File: config.mk
export PLATFORM = asap7
export DESIGN_NAME = fifo_wr_arbiter
export DESIGN_NICKNAME = d
export VERILOG_FILES = /design/src/rtl/fifo_arb_pkg.sv /design/src/rtl/fifo_wr_arbiter_rr_picker.sv /design/src/rtl/fifo_wr_arbiter.sv
export SDC_FILE = /design/constraint.sdc
export NUM_CORES = 1
export LEC_CHECK = 0
export BUFFER_PORTS_ARGS = -buffer_cell BUFx2_ASAP7_75t_R
export CAP_MARGIN = 20
export CORE_AREA = 1 1 23.9 24.1
export CORNER = BC
export DETAILED_ROUTE_END_ITERATION = 10
export DIE_AREA = 0 0 24.9 25.1
export PLACE_DENSITY = 0.45
export SYNTH_ARGS = -nofsm -noshare
export SYNTH_HDL_FRONTEND = slang
export SYNTH_SLANG_ARGS = --single-unit
File: constraint.sdc
# times in ps, capacitances in fF
create_clock -name clk_in -period 260 [get_ports clk_in]
set_input_delay 52 -clock clk_in [delete_from_list [all_inputs] [get_ports clk_in]]
set_output_delay 52 -clock clk_in [all_outputs]
set_load 2 [all_outputs]
File: src/rtl/fifo_arb_pkg.sv
// Shared definitions for the FIFO write-side arbiter and its round-robin picker.
// The read-side scheduler can reuse these definitions.
package fifo_arb_pkg;

    localparam int FIFO_DW       = 140;
    localparam int DEF_N_REQ     = 4;
    localparam int DEF_MAX_BEATS = 16;

    typedef enum logic {
        IDLE = 1'b0,
        LOCK = 1'b1
    } arb_state_t;

    // Increment modulo n; used to move the priority pointer past the last winner.
    function automatic int unsigned wrap_inc(input int unsigned v, input int unsigned n);
        return (v + 1 >= n) ? 0 : v + 1;
    endfunction

endpackage

File: src/rtl/fifo_wr_arbiter_rr_picker.sv
// Combinational rotate-priority encoder: returns the first set request at or
// after ptr, wrapping from N-1 back to 0.
module rr_picker #(
    parameter int N = 4
) (
    input  logic [N-1:0]         req,
    input  logic [$clog2(N)-1:0] ptr,
    output logic [$clog2(N)-1:0] idx,
    output logic                 any
);

    localparam int PW = $clog2(N);

    logic [PW-1:0] w_cand;

    // Scan from the farthest offset down so the nearest requester wins last.
    always_comb begin
        idx    = '0;
        any    = |req;
        w_cand = '0;
        for (int k = N - 1; k >= 0; k--) begin
            w_cand = PW'((int'(ptr) + k) % N);
            if (req[w_cand]) begin
                idx = w_cand;
            end
        end
    end

endmodule

File: src/rtl/fifo_wr_arbiter.sv
// Packet-atomic round-robin arbiter sharing the async_fifo write port among
// N_REQ valid/ready requesters, with forced release of overlong packets.
module fifo_wr_arbiter
    import fifo_arb_pkg::*;
#(
    parameter int N_REQ     = DEF_N_REQ,
    parameter int DW        = FIFO_DW,
    parameter int MAX_BEATS = DEF_MAX_BEATS
) (
    input  logic                     clk_in,
    input  logic                     rst,
    input  logic [N_REQ-1:0]         req_valid,
    input  logic [N_REQ-1:0]         req_last,
    input  logic [N_REQ*DW-1:0]      req_data,
    output logic [N_REQ-1:0]         req_ready,
    input  logic                     fifo_full,
    output logic                     fifo_w_enable,
    output logic [DW-1:0]            data_to_fifo,
    output logic [$clog2(N_REQ)-1:0] grant_id,
    output logic                     busy,
    output logic                     err_overlength
);

    localparam int GW = $clog2(N_REQ);
    localparam int CW = $clog2(MAX_BEATS + 1);

    arb_state_t    r_state, r_state_next;
    logic [GW-1:0] r_rr_ptr, r_rr_ptr_next;
    logic [GW-1:0] r_grant_id, r_grant_id_next;
    logic          r_busy, r_busy_next;
    logic [CW-1:0] r_beat_cnt, r_beat_cnt_next;
    logic          r_err, r_err_next;

    logic [GW-1:0] w_pick_idx;
    logic          w_pick_any;
    logic [DW-1:0] w_slices [N_REQ];
    logic          w_locked;
    logic          w_xfer;
    logic          w_cap;
    logic          w_release;
    logic          w_forced;

    rr_picker #(
        .N (N_REQ)
    ) u_picker (
        .req (req_valid),
        .ptr (r_rr_ptr),
        .idx (w_pick_idx),
        .any (w_pick_any)
    );

    // Gating with rst keeps every write-side output quiet during reset.
    assign w_locked  = (r_state == LOCK) && !rst;
    assign w_xfer    = w_locked && req_valid[r_grant_id] && !fifo_full;
    assign w_cap     = (r_beat_cnt == CW'(MAX_BEATS - 1));
    assign w_release = w_xfer && (req_last[r_grant_id] || w_cap);
    assign w_forced  = w_xfer && !req_last[r_grant_id] && w_cap;

    genvar gi;
    generate
        for (gi = 0; gi < N_REQ; gi++) begin : g_req
            assign w_slices[gi]  = req_data[gi*DW +: DW];
            assign req_ready[gi] = w_locked && !fifo_full && (r_grant_id == GW'(gi));
        end
    endgenerate

    assign fifo_w_enable  = w_xfer;
    assign data_to_fifo   = w_xfer ? w_slices[r_grant_id] : '0;
    assign grant_id       = r_grant_id;
    assign busy           = r_busy;
    assign err_overlength = r_err;

    always_comb begin
        r_state_next    = r_state;
        r_rr_ptr_next   = r_rr_ptr;
        r_grant_id_next = r_grant_id;
        r_busy_next     = r_busy;
        r_beat_cnt_next = r_beat_cnt;
        r_err_next      = w_forced;
        case (r_state)
            IDLE: begin
                if (w_pick_any) begin
                    r_state_next    = LOCK;
                    r_grant_id_next = w_pick_idx;
                    r_busy_next     = 1'b1;
                    r_beat_cnt_next = '0;
                end
            end
            LOCK: begin
                if (w_xfer) begin
                    r_beat_cnt_next = r_beat_cnt + CW'(1);
                end
                // A forced release rotates priority exactly like a normal last beat.
                if (w_release) begin
                    r_state_next  = IDLE;
                    r_rr_ptr_next = GW'(wrap_inc(int'(r_grant_id), N_REQ));
                    r_busy_next   = 1'b0;
                end
            end
            default: begin
                r_state_next = IDLE;
            end
        endcase
    end

    always_ff @(posedge clk_in) begin
        if (rst) begin
            r_state    <= IDLE;
            r_rr_ptr   <= '0;
            r_grant_id <= '0;
            r_busy     <= 1'b0;
            r_beat_cnt <= '0;
            r_err      <= 1'b0;
        end else begin
            r_state    <= r_state_next;
            r_rr_ptr   <= r_rr_ptr_next;
            r_grant_id <= r_grant_id_next;
            r_busy     <= r_busy_next;
            r_beat_cnt <= r_beat_cnt_next;
            r_err      <= r_err_next;
        end
    end

endmodule

### Yosys cells after proc, flatten, opt, wreduce, memory -nomap -nowiden

Cells that the tools add are included.

| word-level totals | value |
|---|---|
| register bits | 12 |
| input bits | 571 |
| output and inout port bits | 149 |
| logic and storage cells | 78 |

| cells by class | value |
|---|---|
| add/sub/neg operators | 5 |
| order comparisons | 7 |
| equality and inequality tests | 7 |
| multiplexer cells | 30 |
| bitwise logic cells | 2 |
| reduce and logical (&&, ||, !) cells | 21 |

Operator list:

| operator | number |
|---|---|
| 140-bit 2-to-1 mux | 3 |
| 140-bit binary-select mux with 2-bit select | 1 |
| 2-bit by 3-bit < comparator with 1-bit output (second input constant) | 5 |
| 1-bit binary-select mux with 2-bit select | 6 |
| 1-bit logical AND | 11 |
| 1-bit 2-to-1 mux | 10 |
| 2-bit 2-to-1 mux | 5 |
| 5-bit 2-to-1 mux | 2 |
| 5-bit one-hot mux with 2 select lines | 1 |
| 2-bit AND reduction | 4 |
| 3-bit >= comparator (second input constant) | 2 |
| 2-bit by 1-bit inequality test with 1-bit output (second input constant) | 3 |
| 5-bit by 1-bit adder with 5-bit output (second input constant) | 1 |
| 5-bit by 4-bit == test with 1-bit output (second input constant) | 1 |
| 2-bit adder (second input constant) | 2 |
| 2-bit == test (second input constant) | 2 |
| 1-bit one-hot mux with 2 select lines | 2 |
| 4-bit OR reduction | 1 |
| 2-bit by 1-bit adder with 3-bit output (second input constant) | 1 |
| 1-bit zero test | 3 |
| 2-bit NOT with 3-bit output | 1 |
| 2-bit by 1-bit adder with 2-bit output (second input constant) | 1 |
| 2-bit by 1-bit == test with 1-bit output (second input constant) | 1 |
| 2-bit zero test | 1 |
| other kinds (2) | 2 |

### Depth between registers and ports, before layout

Gate-level depths: netlist of the first run.

| logic depth | value |
|---|---|
| depth after elaboration | 7 |
| depth in mapped cells | 8 |
| gate-level depth less buffers | 6 |

### Hierarchy

Synthesis of the first run repeated with hierarchy kept, for this count alone.

| unflattened totals | value |
|---|---|
| cell total of the unflattened synthesis | 1056 |
| area total of the unflattened synthesis | 98.780 um2 |

Modules (own cells, without submodules):

| module | times used | cells an instance | area an instance (um2) | sequential area each (um2) |
|---|---|---|---|---|
| fifo_wr_arbiter | 1 | 1041 | 97.453 | 3.499 |
| rr_picker | 1 | 15 | 1.327 | 0.000 |

### Worst setup path after synthesis of the first run

Ideal clock, no wire load.

| timing path | value |
|---|---|
| kind | register to output |
| start | reg r_grant_id[0], in the netlist grant_id[0] |
| end | out data_to_fifo[0] |
| arrival time | 182.9 ps |
| data required time | 208.0 ps |
| slack | 25.1 ps |
| stages on the path, launching flop included | 9 |
| buffers on the path | 3 |
| cell sequence | DFFHQNx1 -> INVx2 -> OA211x2 -> OR3x1 -> BUFx6f -> INVx4 -> BUFx12f -> BUFx6f -> OA211x2 |

| on the way | value |
|---|---|
| cells in the longest elaborated chain, start to end | 5 |
| elaborated cells on any way between the ends | 9 |
| those cells by class | mux (6); bitwise (1); reduce/logical (2) |

RTL lines:

| what | RTL line | text |
|---|---|---|
| start: declaration | fifo_wr_arbiter.sv:29 | `logic [GW-1:0] r_grant_id, r_grant_id_next;` |
| start signal: assignment | fifo_wr_arbiter.sv:117 | `r_grant_id <= r_grant_id_next;` |
| 2-bit NOT with 3-bit output (not written as such) or 1-bit binary-select mux with 2-bit select (tied branches) | fifo_wr_arbiter.sv:68, fifo_wr_arbiter.sv:54 |  |
| 140-bit binary-select mux with 2-bit select or 1-bit 2-to-1 mux (tied branches) | fifo_wr_arbiter.sv:68, fifo_wr_arbiter.sv:54 |  |
| 140-bit 2-to-1 mux (not written as such) or 1-bit logical AND (tied branches) (2 in a row) | fifo_wr_arbiter.sv:68, fifo_wr_arbiter.sv:54 |  |
| 140-bit 2-to-1 mux (*) | fifo_wr_arbiter.sv:68 | `assign data_to_fifo = w_xfer ? w_slices[r_grant_id] : '0;` |
| end: declaration | fifo_wr_arbiter.sv:18 | `output logic [DW-1:0] data_to_fifo,` |

Mark *: on every way between the ends. The rest lies on a longest branch, timed or not. The select of a mux whose other input is x is not followed.

### Worst setup path in the final report of the first run

| timing path | value |
|---|---|
| start | reg r_grant_id[0], in the netlist grant_id[0] |
| end | out data_to_fifo[125] |

The elaborated chain is that of the path after synthesis.

==> impl.org, run 1 <==
** Outcome
- Run status :: complete, but fails checks
- The checks that failed: negative setup slack.

** Placement
- Port-buffer cells :: 719
- Post-place instance area :: 154 um2
- Counting tap cells, the placed design contains a total of 1894 instances.
- Post-DP HPWL :: 4450 um
- Placer Congestion :: 0.661

** Drt
- The routed design uses 2080 um of M3 wire.
- Dividing the detail-routed wire length by the instance count gives 2.85 um.
- Number of violations reported at the end of detailed-routing iteration 0 :: 222
- Number of nets with antenna violations after routing :: 0
- The detailed router placed 13255 vias in this run.
- The first detailed-routing pass ran for 4 iterations.
- In the detailed route, the total length drawn on M4 is 784 um.
- # DRC :: 0
- M2 Routed Length :: 1870 um
- Final routed wirelength across all metal layers :: 5520 um
- In the routed layout, each cell is associated on average with a via count of 6.85.

** Clock network
- Number of H-tree levels :: 1
- The clock reaches the later pin of the worst-skew pair after 33 ps.
- Clock transition time at the flip-flop clock pins of the worst setup and hold paths :: 10 ps
- TritonCTS built the clock tree.
- Counting every sink on the clock net gives 12.
- Clk Tree Root Cell :: BUFx8
- Counting along the longest clock path gives a buffer depth of 2.
- Clock tree synthesis inserted a total of 3 buffers.

** Worst setup path
- Of all nets on the critical path, the largest fanout is 75.
- Data arrives at the worst endpoint at 255 ps.
- The worst setup path is of the reg -> out kind.
- Critical Path Start Type :: flop
- Endpoint kind of the worst setup timing path :: output port
- Data on the critical path is required at its endpoint by 208 ps.

** Logic synthesis
- In the synthesized netlist, the cells that appear most often are 289 x AO21x1, 282 x AND2x2, 145 x OA211x2, 141 x OR2x2, 90 x BUFx2.
- Ys async rst share :: 0%
- After synthesis, the largest area contributor takes up 25.7% of total cell area.
- Warning count from the yosys run :: 1
- Post-synthesis instance total :: 1049
- Most used standard cell by instance count after synthesis :: AO21x1
- Of the synthesized area, sequential elements account for 3.56%.
- Dominant cell type by area after synthesis :: AO21x1
- The synthesized netlist occupies a cell area of 98.4 um2.
- In the synthesized netlist the dominant register cell turns out to be DFFHQNx1.
- Dominant cells by area after synthesis :: AO21x1 26%, AND2x2 25%, OA211x2 17%, OR2x2 13%, BUFx2 6.7%
- Average cell area after synthesis :: 0.0938 um2
- The number of nets handed over by synthesis was 1620.
- Synthesis inferred 12 register bits.
- Number of distinct library cells after synthesis :: 26

** Global route
- Wire length of the first global-routing pass :: 7620 um
- Grt total ovfl :: 0
- Pin count of the biggest net entering global routing :: 100
- The number of global-route vias before repair was 12640.
- Total Routing Usage GR :: 9.81%

** Finish
- Signed area change from the synthesized netlist to the final layout :: 67.6%
- Fraction of final layout cells sized beyond drive strength 1 :: 79.9%
- With fillers left out, the area of the finished cells amounts to 165 um2.
- After the flow finishes, the layout carries non-filler instances totaling 1934.
- Number of nets at the end of the flow :: 2336
- 0 antenna diodes ended up in the layout.

** STA
- The final-report max-slew violation count is 0.
- At the pin with the least slew margin, the transition time is 205 ps.
- Upper clock frequency limit :: 3.26 GHz
- After layout, the worst setup slack is -46.8 ps.
- Setup repair after global routing missed its margin :: yes
- Number of endpoints failing setup at the final stage :: 141
- Worst clock skew on the final layout :: 1.36 ps
- Post-layout minimum cycle time :: 307 ps
- The worst pin sits at a relative slew slack of 35.9%.
- Number of hold-slack violations in the final timing report :: 0
- Total negative setup slack :: -5444 ps
- Final clock period utilization by the worst path :: 118%

** Run
- Max-cap violations in this run came to 0.

** Die
- The floorplan step defined a core boundary enclosing 524 um2.
- The floorplan step defined a die boundary enclosing 625 um2.
- Number of cell rows :: 85
- Number of top-level design ports :: 720
- For this configuration, the core starts out at a cell density of 18.8%.
- Die extent in x :: 24.9 um
- Measured along the y axis, the die boundary spans 25.1 um.

** Pwr
- Dividing total power by cell area gives a power density of 5740 nW/um2.
- Peak supply drop :: 1.92 mV
- Cell leakage power :: 139 nW

** Min path
- In this run the worst hold path is classified as reg -> reg.
==> critical path, cell delays in order, from the launching register on <==
cell and delay, ps:
DFFHQNx2 52, BUFx6f 25, OR2x2 37, OA211x2 26, BUFx2 17
==> stage by stage <==
step / power, W / setup WS (ps) / util [%] / hold WS [ps]
floorplan: 0.000532 / 25.1 / - / 40.1
global placement: 0.000800 / -20.1 / 29.3 / 43.1
detailed placement: 0.000801 / -20.5 / 29.3 / 42.1
CTS: 0.000923 / -38.9 / 30.6 / 43.3
global route: 0.000979 / -47.9 / 31.4 / 44.6
finish: 0.000946 / -46.8 / 31.4 / 43.3
==> placed cells by master (no fill, tap or decap) <==
cell type | netlist | layout
AOI221x1 | 1 | 1
OR4x1 | 6 | 6
INVx1 | 16 | 16
DFFHQNx2 | 0 | 1
NAND2x1 | 6 | 6
OA211x2 | 145 | 145
BUFx3 | 7 | 85
BUFx24 | 0 | 1
AND4x1 | 2 | 2
NAND3x1 | 2 | 2
BUFx2 | 90 | 662
AND2x4 | 0 | 4
BUFx8 | 0 | 5
NOR2x1 | 4 | 4
INVx5 | 0 | 1
BUFx6f | 15 | 37
AO21x1 | 289 | 289
OR3x1 | 11 | 10
BUFx4 | 0 | 3
XOR2x2 | 1 | 1
AND2x2 | 282 | 278
INVx3 | 0 | 1
DFFHQNx3 | 0 | 1
BUFx4f | 0 | 9
AOI21x1 | 1 | 1
AOI211x1 | 2 | 2
AO221x1 | 2 | 2
OR3x2 | 0 | 1
OR2x2 | 141 | 141
AND3x1 | 3 | 3
INVx6 | 0 | 1
INVx4 | 1 | 1
NOR3x1 | 1 | 1
CKINVDCx16 | 0 | 1
BUFx12f | 1 | 21
OA21x2 | 6 | 6
DFFHQNx1 | 12 | 10
BUFx16f | 0 | 3
==> kinds of logic after synthesis <==
logic type,count (synthesis),share of synthesized area [%]
xor gates and xnor gates,1,0.163
and+or+nand+nor,458,41.1
AOI/OAI and AO/OA,446,44.5
DFF,12,3.56
buffers and inverters,132,10.7
==> report_power, final <==
part	internal, W	switching [W]
clock network	0.0000614	0.0000280
logic	0.000502	0.000279
registers	0.0000733	0.00000275
==> final timing paths <==
check	from	slack [ps]	depth (start not counted)	endpoint
min	r_beat_cnt[4]	43	1	err_overlength
max reg2reg	grant_id[0]	35	7	r_rr_ptr[0]
max	grant_id[0]	-47	4	data_to_fifo[125]
min reg2reg	r_beat_cnt[4]	43	1	err_overlength
==> repair_timing <==
| item | CTS | global route |
|---|---|---|
| endpoints found under the setup margin | 141 | 141 |
| setup buffers | 6 | 16 |
| resized for setup | 101 | 51 |
| cloned | 5 | 9 |
| pin swaps | 2 | 5 |
| hold endpoints to repair | 0 | 0 |
| hold buffers | 0 | 0 |
==> flip-flops by register name (all words and copies together) (netlist names) <==
name            cells
r_beat_cnt          5
grant_id            2
r_rr_ptr            2
busy                1
err_overlength      1
r_state             1
==> routing by layer <==
layer,up-vias,track usage [%]
M7,-,0
M6,0,0
M3,1172,15.8
M4,570,5.34
M2,6435,19.8
M1,5076,-
M5,2,8.29
==> final cells by class <==
| class | count | area [um2] |
|---|---|---|
| Clock buffer | 4 | 0.642 |
| Fill cell | 2764 | 359 |
| Inverter | 19 | 1.31 |
| Multi-Input combinational cell | 905 | 84.6 |
| Sequential cell | 12 | 3.54 |
| Tap cell | 170 | 4.96 |
| Timing Repair Buffer | 822 | 69.6 |
| Timing Repair inverter | 2 | 0.204 |
Power figures use the tool's default switching activity.
==> inputs of run 2 (changes only) <==
CORE_AREA = 1 1 23.5 23.7   (was 1 1 23.9 24.1)
DIE_AREA = 0 0 24.5 24.7   (was 0 0 24.9 25.1)
PLACE_DENSITY = 0.46   (was 0.45)
==> run 2 against run 1 <==
  * Power decreased by 1.9%
  * Die area decreased by 3.2%
  * The flow still finishes with violations (negative setup slack)
  * Critical endpoint is now data_to_fifo[64]
  * Hold slack improved by 0.36 ps
  * Non-clock buffer count decreased by 33
  * Worst setup slack improved by 10 ps
==> impl.org, run 2 (same netlist as run 1, synthesis figures left out) <==
** Outcome
- The flow ran to the end, but the final reports show violations.
- The final reports fail on negative setup slack.

** STA
- Slack of the critical path :: -36.4 ps
- Worst rel slew slack :: 54.4%
- The final critical path takes up 114% of the cycle.
- Post-layout minimum cycle time :: 296 ps
- Timing would allow up to 3.37 GHz.
- Setup repair after global routing could not meet its margin everywhere.
- The final-report max-slew violation count came to 0.
- Number of endpoints failing setup at the final stage :: 141
- Number of hold-slack violations in the final timing report :: 0
- Hold WS :: 43.7 ps
- For the pin with the worst max-slew slack, the measured transition is 146 ps.
- For the final database, setup skew stands at 1.03 ps.

** Drt
- In the routed design, unresolved DRC markers number 0.
- Number of violations reported at the end of detailed-routing iteration 0 :: 233
- For this run, the detailed router's first-pass iteration total came to 4.
- The routed layout has 13144 vias.
- After detailed routing, the average wire length per cell comes to 2.96 um.
- Final routed wirelength across all metal layers :: 5610 um
- Number of nets with antenna violations after routing :: 0
- Dividing the detail-routed via count by the number of cells gives 6.93.

** Finish
- Cell Count, Final, Fillers Out :: 1897
- The library cell used most frequently in the layout, excluding fill and tap cells, is BUFx2.
- Summing all multi-input logic gate instances after layout gives 86.4 um2.
- Most used cells in the layout excluding fill and tap cells :: 684 x BUFx2, 289 x AO21x1, 246 x AND2x2
- Storage element area :: 3.54 um2
- The register with the most flip-flops in the layout has 5 of them.
- Signed area change from the synthesized netlist to the final layout :: 63.7%
- The repair_antennas step left the layout with diodes totalling 0.
- Fraction of final layout cells sized beyond drive strength 1 :: 79.5%
- Fill cell instance count of the final layout :: 2696
- Number of nets at the end of the flow :: 2303
- Register ranked first by flip-flop count :: r_beat_cnt

** Worst setup path
- The worst setup path is launched from a flop.
- Critical-path maximum fanout :: 16
- Endpoint kind of the worst setup timing path :: output port
- Slowest library cell on the worst path :: DFFHQNx3
- Worst Path Buf+Inv :: 4
- Cell class contributing the biggest share of worst-path delay :: buffers and inverters
- At the worst endpoint, the required time is 208 ps.
- Delay of the slowest cell on the worst path :: 50 ps
- Cell seen most often among critical-path stages :: BUFx6f
- STA puts the critical path data arrival time at 244 ps.
- Category of the most critical setup path :: reg -> out
- Cells along the critical path :: BUFx6f, BUFx6f, BUFx12f, AND2x4, AO21x1, OR2x2, OA211x2, BUFx6f

** Placement
- Buffers placed on the I/O ports in this run total 719.
- Placer Congestion :: 0.611
- Post-DP HPWL :: 4500 um
- Total placed cells including tap cells :: 1877

** Die
- For this configuration, the core starts out at a cell density of 19.5%.
- The die covers 605 um2.
- After floorplanning, the core was sized to cover 503 um2.
- In this run the core area contains 83 standard-cell rows.
- 720 I/O pins were placed.
- In this run the vertical extent of the chip is 24.7 um.
- Die extent in x :: 24.5 um

** Clock network
- CTS built an H-tree with a depth of 1.
- Number of buffers inserted during clock tree synthesis :: 3
- Clock latency reported for the late side of the worst-skew pair :: 33 ps
- Clock tree buffer depth :: 2
- Clock tree from TritonCTS :: built
- Counting every sink on the clock net gives 12.
- Clk Tree Root Cell :: BUFx8
- After clock tree synthesis, the clock-pin slew on the worst setup and hold paths is 10 ps.

** Global route
- Pin count of the biggest net entering global routing :: 147
- The total overflow left after global routing is 0.
- The first global-routing pass estimated 7570 um of wire.
- The number of global-route vias before repair was 12326.
- For this run, the total global-route usage over all layers was measured as 10.2%.

** Min path
- The min-delay analysis places its worst path in the category reg -> reg.

** Pwr
- Summed over all cells, the static leakage comes to 134 nW.
- Peak supply drop :: 2.10 mV
- Power per unit of standard cell area :: 5760 nW/um2

** Run
- Max-capacitance violation count :: 0
## run 2: changes by cell type in the layout (fill, tap and decap cells not counted), moves of 2 or more
cell     delta
BUFx4f      -7
BUFx8       -2
BUFx6f      -3
AND2x2     -32
BUFx16f     -3
BUFx12f     -7
AND2x4     +32
BUFx3      -34
BUFx2      +22
## run 2: per-stage QoR
step / area (um2) / setup TNS [ps] / power (W) / worst slack (ps) / util, %
after floorplan: 98.4 / 0 / 0.000532 / 25.1 / -
after global placement: 153 / -220 / 0.000797 / -6.57 / 30.4
after detailed placement: 153 / -457 / 0.000798 / -12.7 / 30.4
after CTS: 157 / -4363 / 0.000902 / -33.7 / 31.3
after global routing: 161 / -5532 / 0.000961 / -44.4 / 32.0
final: 161 / -4385 / 0.000928 / -36.4 / 32.0
## run 2: timing repair
| item | 4_1_cts | 5_1_grt |
|---|---|---|
| cloned | 4 | 4 |
| setup buffers | 5 | 3 |
| setup endpoints to repair | 141 | 146 |
| pin swaps | 1 | 22 |
| resized for setup | 75 | 60 |
| hold buffers | 0 | 0 |
## run 2: final cells by class
type	instances	area share (%)
inverter	19	0.661
clock buffer	4	0.371
timing repair buffer	789	40.0
timing repair inverter	2	0.0996
sequential	12	2.20
multi-input combinational	905	53.7
tap	166	3.01
## run 2: worst register-to-register path, stage by stage (launching register included)
cell and delay [ps]:
DFFHQNx3 50, BUFx6f 21, BUFx6f 18, BUFx4f 24, NAND2x1 13, OA211x2 21
OA21x2 21, NOR2x1 15, BUFx3 17, AOI211x1 10
## run 2: report_power, final
group | switching (W) | internal, W
logic | 0.000278 | 0.000489
clock network | 0.0000286 | 0.0000571
registers | 0.00000254 | 0.0000733
total | 0.000309 | 0.000620
## run 2: path summary, 6_finish.rpt
kind	startpoint	end	slack (ps)	depth (start not counted)
worst max-delay path	grant_id[1]	data_to_fifo[64]	-36	8
worst max register to register	grant_id[1]	r_state	38	9
worst min register to register	r_beat_cnt[4]	err_overlength	44	1
worst min-delay path	r_beat_cnt[4]	err_overlength	44	1
## run 2: per-layer routing
| metal | vias up | wire length (um) | track usage (%) |
|---|---|---|---|
| M7 | - | 0 | 0 |
| M6 | 0 | 0 | 0 |
| M1 | 5010 | - | - |
| M2 | 6354 | 1850 | 20.1 |
| M4 | 542 | 873 | 6.66 |
| M5 | 4 | 786 | 8.04 |
| M3 | 1234 | 2100 | 16.4 |
==> inputs of run 3 (changes only) <==
MAX_ROUTING_LAYER = M5   (was not set)
==> run 3 against run 2 <==
  * The run still ends with negative setup slack unresolved
  * Combinational power is 4.6% higher
  * Non-clock buffer count up 19
  * Clock power fell by 2.6%
  * Worst setup slack gained 0.73 ps
  * Critical path depth is 1 higher
  * Utilization increased by 1.1 points
  * Cell count increased by 1.0%
  * Clock skew fell by 0.24 ps
  * Via count grew 1.6%
  * Sequential power about the same
  * Wire length increased by 3.0%
==> impl.org, run 3 (same netlist as run 1, synthesis figures left out) <==
** Outcome
- The flow ran to the end, but the final reports show violations.
- The checks that failed: negative setup slack.

** Finish
- Fill cell instance count of the final layout :: 2634
- Registers take 3.54 um2.
- The multi-input combinational cells in the finished layout cover a total of 86.5 um2.
- Leading cell type in the layout, fill and taps excluded :: BUFx2
- The area growth from synthesis to layout is 69.3%.
- The post-route netlist has 79.7% of its cells at a drive strength greater than 1.
- The repair_antennas step left the layout with diodes totalling 0.
- Ranked by flip-flop count, first place goes to r_beat_cnt.
- The register with the most flip-flops in the layout has 5 of them.
- Number of nets at the end of the flow :: 2322
- At the end of the flow the core is filled with cells to 33.1%.
- In the layout the commonest cells are 668 x BUFx2, 289 x AO21x1, 245 x AND2x2.

** Clock network
- No sink is reached through more buffers than the 2 on the longest clock path.
- After clock tree synthesis, the flow added hold-fix buffers numbering 0.
- Clock tree from TritonCTS :: built
- CTS built an H-tree with a depth of 1.
- After clock tree synthesis, the clock-pin slew on the worst setup and hold paths is 9 ps.
- The cell sitting at the root of the clock tree is a BUFx8.
- Number of buffers inserted during clock tree synthesis :: 3
- Clock latency reported for the late side of the worst-skew pair :: 32 ps
- # clock sinks :: 12

** STA
- Post-layout minimum cycle time :: 296 ps
- Setup repair after global routing could not meet its margin everywhere.
- Worst clock skew on the final layout :: 0.791 ps
- Upper clock frequency limit :: 3.38 GHz
- Final clock period utilization by the worst path :: 114%
- Number of hold-slack violations in the final timing report :: 0
- After layout, the worst setup slack is -35.7 ps.
- Setup violations remaining at the end of the flow were counted as 141.
- Number of max-slew violations in the final report :: 0
- After routing, the total negative slack on setup checks comes to -4417 ps.
- Slew at the pin with the worst max-slew slack :: 127 ps
- Worst rel slew slack :: 60.4%

** Placement
- Post-DP HPWL :: 4420 um
- Placer Congestion :: 0.668
- In this run the tool buffered the top-level ports with 719 buffer cells.

** Drt
- Per-cell via count in the routed design :: 6.97
- Number of violations reported at the end of detailed-routing iteration 0 :: 218
- For this run, design rule violations remaining after detail routing come to 0.
- Across all layers, the routed design uses 13353 vias.
- The final layout contains routed wiring with a total length of 5780 um.
- Number of nets with antenna violations after routing :: 0
- Detailed-route wire length per cell :: 3.01 um
- Before antenna repair, the detailed router went through 4 iterations.

** Global route
- The number of global-route vias before repair was 12278.
- Pin count of the biggest net entering global routing :: 147
- Grt total ovfl :: 0
- The first global-routing pass estimated 7690 um of wire.
- For this run, the total global-route usage over all layers was measured as 13.4%.

** Worst setup path
- Startpoint of the worst setup timing path :: grant_id[1]
- The worst register-to-register path begins at grant_id[0].
- The worst setup path is of the reg -> out kind.
- Crit path arrival time :: 244 ps
- The slowest stage of the critical path belongs to the cell DFFHQNx3.
- Traced cell by cell, the critical path runs through BUFx6f, BUFx12f, CKINVDCx16, BUFx6f, BUFx12f, AO21x1, OR2x2, OA211x2, BUFx2.
- Delay of the slowest cell on the worst path :: 48 ps
- Along the worst path, the maximum fanout reaches 19.
- STA puts the critical path data required time at 208 ps.
- Endpoint kind of the worst setup timing path :: output port
- STA classifies the critical path startpoint as a flop.

** Die
- Die Footprint :: 605 um2
- Number of top-level design ports :: 720
- Die extent in x :: 24.5 um
- Initial Util :: 19.5%
- Number of cell rows :: 83
- The region available for standard cell placement spans 503 um2.
- Height of the die :: 24.7 um

** Pwr
- Peak supply drop :: 2.61 mV
- In this run the power density over the cells is 5770 nW/um2.
- The analysis attributes to cell leakage a power of 143 nW.

** Min path
- Hold Path Origin :: r_beat_cnt[4]
- Hold crit path type :: reg -> reg

** Run
- Max-cap violations in this run came to 0.
==> run 3: path summary, 6_finish.rpt <==
kind	depth (start not counted)	to	slack (ps)
setup / recovery	9	data_to_fifo[27]	-36
hold / removal	1	err_overlength	43
setup reg to reg	7	r_rr_ptr[1]	29
hold reg to reg	1	err_overlength	43
==> run 3: repair_timing <==
| item | 4_1_cts | 5_1_grt |
|---|---|---|
| setup buffers | 4 | 13 |
| gates cloned | 14 | 13 |
| pin swaps | 34 | 30 |
| resized for setup | 111 | 100 |
| endpoints found under the setup margin | 141 | 145 |
==> run 3: layer usage <==
layer  routed length (um)  share of wire (%)  global-route usage (%)
M7                      0                  0                       -
M6                      0                  0                       -
M4                    790                 14                    5.28
M3                   2270                 39                    17.4
M5                    704                 12                    6.91
M2                   2020                 35                    21.7
==> run 3: per-stage QoR <==
stage	instance area [um2]	hold WS [ps]	cells	setup slack (ps)	power (W)
global placement	152	42.3	1869	-4.49	0.000793
CTS	159	42.7	1891	-32.4	0.000921
finish	167	42.8	1916	-35.7	0.000961
floorplan	98.4	40.1	1049	25.1	0.000532
global route	167	44.5	1916	-41.7	0.000995
detailed placement	152	42.2	1869	-5.60	0.000794
==> run 3: critical path: cells and delay by family, from the launching register on <==
family	cells	cell delay, ps
flip-flops	1	48
buffers and inverters	6	94
AO/OA/AOI/OAI	2	43
AND/OR/NAND/NOR	1	16
==> run 3: area by class of cell <==
type | instances | share of cell area [%]
tap | 166 | 2.91
timing repair buffer | 808 | 41.8
timing repair inverter | 2 | 0.114
inverter | 19 | 0.788
clock buffer | 4 | 0.359
sequential | 12 | 2.13
multi-input combinational | 905 | 51.9
==> run 3: report_power, final <==
| part | switching (W) | leakage, nW | internal [W] |
|---|---|---|---|
| registers | 0.00000235 | 2.09 | 0.0000734 |
| logic | 0.000288 | 140 | 0.000513 |
| clock network | 0.0000265 | 0.500 | 0.0000570 |
| total | 0.000317 | 143 | 0.000644 |
